===== config.mk =====
export PLATFORM = ihp-sg13g2
export DESIGN_NAME = shift_cmd_fifo
export DESIGN_NICKNAME = d
export VERILOG_FILES = /design/src/rtl/shift_cmd_pkg.sv /design/src/rtl/shift_cmd_decode.sv /design/src/rtl/shift_cmd_fifo.sv
export SDC_FILE = /design/constraint.sdc
export NUM_CORES = 1
export LEC_CHECK = 0
export ABC_AREA = 1
export BUFFER_PORTS_ARGS = -buffer_cell sg13g2_buf_2
export CORE_MARGIN = 17
export CORE_UTILIZATION = 60
export DETAILED_ROUTE_END_ITERATION = 10
export PLACE_DENSITY_LB_ADDON = 0.1
export SYNTH_ARGS = -nofsm -noshare
export SYNTH_HDL_FRONTEND = slang
export SYNTH_SLANG_ARGS = --single-unit

===== constraint.sdc =====
create_clock -name clk -period 2.03 [get_ports clk]
set_input_delay 0.3045 -clock clk [delete_from_list [all_inputs] [get_ports clk]]
set_output_delay 0.3045 -clock clk [all_outputs]
set_load 0.02 [all_outputs]

===== src/rtl/shift_cmd_pkg.sv =====
// Shared command layout for the shift command FIFO and the 4-bit barrel shifter.
package shift_cmd_pkg;

  localparam int DATA_LSB = 0;
  localparam int DATA_W   = 4;
  localparam int AMT_LSB  = 4;
  localparam int AMT_W    = 2;
  localparam int DIR_BIT  = 6;
  localparam int MODE_BIT = 7;
  localparam int CMD_W    = 8;

  typedef enum logic {
    DIR_LEFT  = 1'b0,
    DIR_RIGHT = 1'b1
  } shift_dir_e;

  typedef enum logic {
    MODE_LOGICAL = 1'b0,
    MODE_ROTATE  = 1'b1
  } shift_mode_e;

  // Field order mirrors the bit layout of the 8-bit command word.
  typedef struct packed {
    shift_mode_e             mode;
    shift_dir_e              dir;
    logic [AMT_W-1:0]        amt;
    logic [DATA_W-1:0]       data;
  } shift_cmd_t;

endpackage


===== src/rtl/shift_cmd_decode.sv =====
// Combinational slicer from a raw 8-bit shift command to its fields; no arithmetic.
module shift_cmd_decode
  import shift_cmd_pkg::*;
(
  input  logic [CMD_W-1:0] word_i,
  output shift_cmd_t       cmd_o
);

  assign cmd_o.data = word_i[DATA_LSB +: DATA_W];
  assign cmd_o.amt  = word_i[AMT_LSB +: AMT_W];
  assign cmd_o.dir  = shift_dir_e'(word_i[DIR_BIT]);
  assign cmd_o.mode = shift_mode_e'(word_i[MODE_BIT]);

endmodule


===== src/rtl/shift_cmd_fifo.sv =====
// First-word-fall-through command FIFO feeding the barrel shifter.
// Optional occupancy high-water mark enabled by defining SHIFT_CMD_HWM_EN.
module shift_cmd_fifo
  import shift_cmd_pkg::*;
#(
  parameter  int DEPTH = 4,
  localparam int PTR_W = $clog2(DEPTH)
) (
  input  logic             clk,
  input  logic             rst,
  input  logic             in_valid,
  input  logic [7:0]       in_cmd,
  output logic             in_ready,
  input  logic             flush,
  output logic             out_valid,
  input  logic             out_ready,
  output logic [3:0]       cmd_data,
  output logic [1:0]       cmd_amt,
  output logic             cmd_dir,
  output logic             cmd_mode,
  output logic [PTR_W:0]   count,
  output logic [PTR_W:0]   hwm
);

  localparam logic [PTR_W:0]   CNT_FULL = (PTR_W+1)'(DEPTH);
  localparam logic [PTR_W:0]   CNT_ONE  = (PTR_W+1)'(1);
  localparam logic [PTR_W-1:0] PTR_ONE  = PTR_W'(1);

  logic [CMD_W-1:0] mem_q [DEPTH];
  logic [PTR_W-1:0] wp_q, wp_d;
  logic [PTR_W-1:0] rp_q, rp_d;
  logic [PTR_W:0]   count_q, count_d;
  logic             push, pop;
  shift_cmd_t       head;

  assign in_ready  = (count_q != CNT_FULL);
  assign out_valid = (count_q != '0);

  // Flush wins over any handshake in the same cycle.
  assign push = in_valid && in_ready && !flush;
  assign pop  = out_valid && out_ready && !flush;

  always_comb begin
    wp_d    = wp_q;
    rp_d    = rp_q;
    count_d = count_q;
    if (flush) begin
      wp_d    = '0;
      rp_d    = '0;
      count_d = '0;
    end else begin
      if (push) wp_d = wp_q + PTR_ONE;
      if (pop)  rp_d = rp_q + PTR_ONE;
      if (push && !pop)      count_d = count_q + CNT_ONE;
      else if (pop && !push) count_d = count_q - CNT_ONE;
    end
  end

  always_ff @(posedge clk or posedge rst) begin
    if (rst) begin
      wp_q    <= '0;
      rp_q    <= '0;
      count_q <= '0;
      for (int i = 0; i < DEPTH; i++) mem_q[i] <= '0;
    end else begin
      wp_q    <= wp_d;
      rp_q    <= rp_d;
      count_q <= count_d;
      if (push) mem_q[wp_q] <= in_cmd;
    end
  end

  // Head is decoded from registered state only, so cmd_* move on clock edges.
  shift_cmd_decode u_decode (
    .word_i (mem_q[rp_q]),
    .cmd_o  (head)
  );

  assign cmd_data = head.data;
  assign cmd_amt  = head.amt;
  assign cmd_dir  = head.dir;
  assign cmd_mode = head.mode;
  assign count    = count_q;

`ifdef SHIFT_CMD_HWM_EN
  logic [PTR_W:0] hwm_q, hwm_d;

  always_comb begin
    hwm_d = hwm_q;
    if (count_d > hwm_q) hwm_d = (count_d > CNT_FULL) ? CNT_FULL : count_d;
  end

  // Survives flush on purpose; only rst clears the mark.
  always_ff @(posedge clk or posedge rst) begin
    if (rst) hwm_q <= '0;
    else     hwm_q <= hwm_d;
  end

  assign hwm = hwm_q;
`else
  assign hwm = '0;
`endif

endmodule

==> results of run 1 <==
per-stage QoR:
step           cells  hold slack (ns)    util
2_1_floorplan    218           0.2678       -
3_3_place_gp     251           0.2782  0.6832
3_5_place_dp     251           0.2818  0.6832
4_1_cts          261           0.2329  0.7087
5_1_grt          261           0.2215  0.7087
6_report         261           0.2428  0.7087
layout by cell type, fill, tap and decap left out:
cell and n:
sg13g2_nand2_1 57, sg13g2_dfrbpq_1 39, sg13g2_o21ai_1 37, sg13g2_buf_2 25
sg13g2_a21oi_1 21, sg13g2_inv_1 20, sg13g2_buf_1 19, sg13g2_buf_4 9
sg13g2_nand2_2 8, sg13g2_a22oi_1 8, sg13g2_nand3_1 4, sg13g2_nor2_1 4
sg13g2_nor2_2 3, sg13g2_tielo 3, sg13g2_inv_2 1, sg13g2_nand3b_1 1
sg13g2_nor3_1 1, sg13g2_nor2b_1 1
path summary, 6_finish.rpt:
path,startpoint,slack [ns],depth (start not counted),to
setup / recovery,rp_q[0],0.66,5,cmd_data[1]
hold / removal,flush,0.24,2,rp_q[0]
setup reg to reg,count[0],0.71,8,mem_q[25]
hold reg to reg,mem_q[22],0.29,2,mem_q[22]
max in group asynchronous,rst,1.09,4,mem_q[20]
min in group asynchronous,rst,0.46,2,mem_q[9]
logic make-up (layout without fill, tap and decap cells):
family / Yosys count / in the layout
AOI/OAI and AO/OA: 66 / 66
and+or+nand+nor: 79 / 79
other: 1 / 3
DFF: 39 / 39
buffers and inverters: 31 / 74
state kept, by name (all words and copies together), names as in the netlist:
name / flops
wp_q: 2
count: 3
mem_q: 32
rp_q: 2
per-layer routing:
layer   vias to the layer above  wire, µm  global-route usage
Metal5                        -         0                   0
Metal4                        0       364                   0
Metal3                       62      2611              0.1058
Metal2                      738      3048              0.1957
Metal1                      830         -                   -
critical path, cell delays in order (launching register included):
cell and delay [ns]:
sg13g2_dfrbpq_1 0.23, sg13g2_inv_1 0.13, sg13g2_buf_1 0.18, sg13g2_nand2_1 0.08, sg13g2_a22oi_1 0.10, sg13g2_buf_2 0.12
area by class of cell:
cell class,instances,area (µm²)
multi-input combinational,145,1243
inverter,20,110.7
sequential,39,1911
tie,3,21.77
fill,258,1557
timing repair buffer,44,364.7
clock inverter,1,5.443
clock buffer,9,130.6
power by group through the flow:
| stage | clock [mW] | combinational, mW | sequential [mW] |
|---|---|---|---|
| after floorplan | 0 | 0.425 | 1.55 |
| after global placement | 0 | 0.608 | 1.56 |
| after detailed placement | 0 | 0.634 | 1.57 |
| after CTS | 0.339 | 0.637 | 1.56 |
| after global routing | 0.368 | 0.702 | 1.58 |
| final | 0.333 | 0.633 | 1.56 |
==> run metrics, run 1 <==
Tot Pwr 2.526 mW; Clock Tree Root sg13g2_buf_4; fin area 3787 µm²; initial core utilization 0.6326; simple logic cell fraction of the synthesized area 0.1863; DRC violation count after routing 0; postcts setup bufs 0; HPWL Detailed 4597 µm; GRT Total Usage 0.07228; Max-Cap Viols 0; initial antenna violation count 0; minimum setup slack in the final design 0.6613 ns; Clk Latency, worst-skew pair 0.22 ns; startpoint-to-endpoint class of the critical path register to primary output; area share of xor/xnor cells in the synthesized design 0; Comb pwr share 0.251; Cell Area, Placed 3651 µm²; top-level port count 29; accumulated negative setup slack 0 ns; fin crit period 1.369 ns; Post-Route Skew between 0.005 and 0.006 ns; total power divided by cell area 667.1 nW/µm²; TritonCTS sink count 39; die outline height 109.1 µm; cell row count 19; number of max-fanout violations in the final report 0; most frequent cell after synthesis sg13g2_nand2_1; hold violation total from the final report 0; number of vias per cell 6.245; ranking of synthesized cells by instance count sg13g2_nand2_1, sg13g2_dfrbpq_1, sg13g2_o21ai_1; DRT iter0 DRCs 115; required time of the critical path 1.73 ns; switching share of total power 0.2676; worst min-delay path category primary input to register; first-pass GRT wire length roughly 9600 µm; portion of the post-synthesis area used by sequential elements 0.5653; Critical Path Sink Type primary output; Arrival @ worst endpoint 1.06 ns; wirelength, routed 6023 µm; die area 11890 µm²; Crit Path Max Fanout 8; run status finished, final reports clean; Setup Viol. Count Final 0; total overflow reported by the global router 0; internal power of the cells 1.850 mW; leading register cell type out of synthesis sg13g2_dfrbpq_1; maximum number of pins on one net before global-route repair 9; die span in x 109.1 µm; number of well-tap cells placed 0; Max-Slew Margin vs Limit 0.9114; final critical-path share of the clock period 0.6743; count of warnings emitted by yosys 1; transition time of the tightest slew-check pin between 0.2 and 0.25 ns; nets@finish 275; post-synthesis mux area share 0; Setup Slack @ Placement 0.6747 ns; share of the synthesized area in compound gates (AO/OA/AOI/OAI) 0.1814; switching power summed over all nets 675.9 µW; number of buffers on the longest clock path 2; number of antenna-violating nets in the routed design 0; clock transition at the register clock pins on the worst setup and hold paths after CTS 0.04 ns; combined area of all synthesized cells 3380 µm²; maximum level of the CTS H-tree 3; DR WL/cell 23.08 µm; syn avg cell area 15.65 µm²; vias in the first global route approximately 1600; number of vias after detailed routing 1630; largest area contributor in the netlist sg13g2_dfrbpq_1; core area around 5300 µm²; router iterations before antenna repair 4; CTS tree done; peak clock frequency supported by timing 730.6 MHz; type of element launching the critical path register; CTS buffer count 9; Max Transition Viols Final 0; routability congestion estimate from global placement between 0.4 and 0.5; antenna cell count 0; setup repair after global routing missed its margin false; CTS resizes 0; Post-CTS Hold Buffers 0; number of register bits inferred by synthesis 39; largest family of logic cells by synthesized area simple AND/OR/NAND/NOR gates; number of input and output port buffers inserted 25; layout overhead on the synthesized area 12.02%; Static Leakage 115.7 nW; portion of total power attributed to sequential cells 0.618; part of the total power dissipated in the clock network 0.132; ratio of cells with drive above 1 in the final layout 0.1762; unique cell type count in the Yosys netlist 17; Max rail drop VDD 6645 µV; Synth Instances 216; synth top area cells sg13g2_dfrbpq_1, sg13g2_nand2_1, sg13g2_o21ai_1; area fraction of the dominant cell type after synthesis 0.5653
Power figures use the tool's default switching activity.
==> inputs of run 2 (changes only) <==
- CORE_UTILIZATION: 60 -> 56
- clock period: 2.03 -> 1.3 ns (I/O delays scaled with it)
==> run 2 against run 1 <==
Net effect: clock power increased by 54%; worst setup slack got worse by 0.57 ns; non-clock buffer count increased by 1; final area increased by 1.2%; power increased by 57%; combinational power increased by 60%; via count decreased by 2.0%; highest routed layer unchanged.
==> run metrics, run 2 (synthesis results as in run 1) <==
FILL cells 315; number of buffers on the longest clock path 2; end of the worst register-to-register path mem_q[19]; die area 12470 µm²; top register by number of flip-flops mem_q; post-route insts no fill 262; nets@finish between 200 and 300; number of antenna-violating nets in the routed design 0; most used routing layer Metal2; Setup Viol. Count Final 0; worst path bufs/invs 1; cell row count 20; Metal2 layer usage reported by global route 0.1960; number of input and output port buffers inserted 25; startpoint of the most critical hold path flush; die outline height 111.7 µm; CTS buffer count 9; total overflow reported by the global router 0; Max Transition Viols Final 0; number of vias per cell 6.099; top library cells by usage in the layout, fill and taps aside sg13g2_nand2_1, sg13g2_dfrbpq_1, sg13g2_o21ai_1; worst-path cell with the longest stage delay sg13g2_dfrbpq_1; layout overhead on the synthesized area 13.31%; Max rail drop VDD 11650 µV; DR WL/cell 23.31 µm; Max-Cap Viols 0; fin area 3830 µm²; peak clock frequency supported by timing 824.4 MHz; Max-Slew Margin vs Limit 0.9125; Clk Latency, worst-skew pair 0.22 ns; number of flip-flops in the largest register 32; core area 5842 µm²; Tot Pwr 3.954 mW; routability congestion estimate from global placement 0.4588; core utilization of the finished layout 0.6556; router iterations before antenna repair 4; Placed Cells incl. Taps 252; worst min-delay path category primary input to register; number of vias after detailed routing about 1600; global-route Metal4 utilization 0; maximum level of the CTS H-tree 3; fin crit period ~1.2 ns; number of well-tap cells placed 0; Min-Delay Endpoint rp_q[0]; Static Leakage around 140 nW; hold violation total from the final report 0; instance count along the most critical hold path 2; first-pass GRT wire length 10200 µm; accumulated negative setup slack 0 ns; Clock Tree Root sg13g2_buf_4; Post-CTS Hold Buffers 0; initial core utilization 0.5786; commonest non-fill, non-tap cell in the layout sg13g2_nand2_1; ratio of cells with drive above 1 in the final layout 0.1985; vias in the first global route 1649; largest delay contributor family on the critical path simple AND/OR/NAND/NOR gates; Post-Route Skew 0.004358 ns; Worst R2R Start count[0]; logic depth of the worst register-to-register path 7; series of cell instances along the critical path nor2_2, nand2_2, nand3_1, nor2_2, nand2_2, buf_1, o21ai_1; Setup Slack @ Placement ~0.13 ns; final critical-path share of the clock period 0.9331; initial antenna violation count 0; minimum setup slack in the final design between 0.08 and 0.09 ns; GRT Total Usage 0.07467; DRT iter0 DRCs between 70 and 80; Crit Path Max Fanout 8; transition time of the tightest slew-check pin 0.2193 ns; DRC violation count after routing 0; Cell Area, Placed 3690 µm²; startpoint-to-endpoint class of the critical path register to register; peak per-stage delay on the critical path 0.23 ns; Arrival @ worst endpoint roughly 1.3 ns; top-level port count 29; wirelength, routed approximately 6100 µm; Critical Path Sink Type register; final hold slack 0.1282 ns; type of element launching the critical path register; number of max-fanout violations in the final report 0; total power divided by cell area 1032 nW/µm²; setup repair after global routing missed its margin false; reg-to-reg slack, setup 0.09 ns; antenna cell count 0; GR Util Metal3 0.1130; HPWL Detailed 4678 µm; die span in x 111.7 µm; required time of the critical path 1.37 ns; CTS tree done; maximum number of pins on one net before global-route repair 9; TritonCTS sink count 39; clock transition at the register clock pins on the worst setup and hold paths after CTS 0.04 ns; run status finished, final reports clean
-- run 2: cell count changes in the layout (fill, tap and decap cells not counted) --
| cell | change |
|---|---|
| sg13g2_inv_2 | +1 |
| sg13g2_buf_2 | +2 |
| sg13g2_buf_8 | +1 |
| sg13g2_buf_1 | -4 |
| sg13g2_buf_4 | +2 |
| sg13g2_inv_1 | -1 |
-- run 2: per-layer routing --
layer	routed length, µm	vias to the layer above
Metal5	0	-
Metal2	3174	728
Metal3	2645	41
Metal4	288	0
Metal1	-	829
-- run 2: final cells by class --
| cell class | count | area [µm²] | area share |
|---|---|---|---|
| clock buffer | 9 | 130.6 | 0.03411 |
| clock inverter | 1 | 5.443 | 0.001421 |
| inverter | 20 | 112.5 | 0.02937 |
| multi-input combinational | 145 | 1243 | 0.3245 |
| sequential | 39 | 1911 | 0.4988 |
| tie | 3 | 21.77 | 0.005685 |
| timing repair buffer | 45 | 406.4 | 0.1061 |
-- run 2: how the worst max path moves through the flow --
stage                        start           to  cells past startpoint
after floorplan           count[0]    mem_q[16]                      7
after global placement       flush    mem_q[17]                      7
after detailed placement  count[0]    mem_q[17]                      7
after CTS                  rp_q[0]  cmd_data[0]                      5
after global routing      count[0]     mem_q[4]                      7
final                     count[0]    mem_q[19]                      7
-- run 2: timing repair --
item                       CTS  global route
setup endpoints to repair    0             2
setup buffers                0             0
resized for setup            0             2
hold endpoints to repair     0             0
-- run 2: where the power goes --
group	internal (mW)	switching, mW
clock	0.256	0.257
sequential	2.26	0.178
combinational	0.394	0.612
total	2.91	1.05
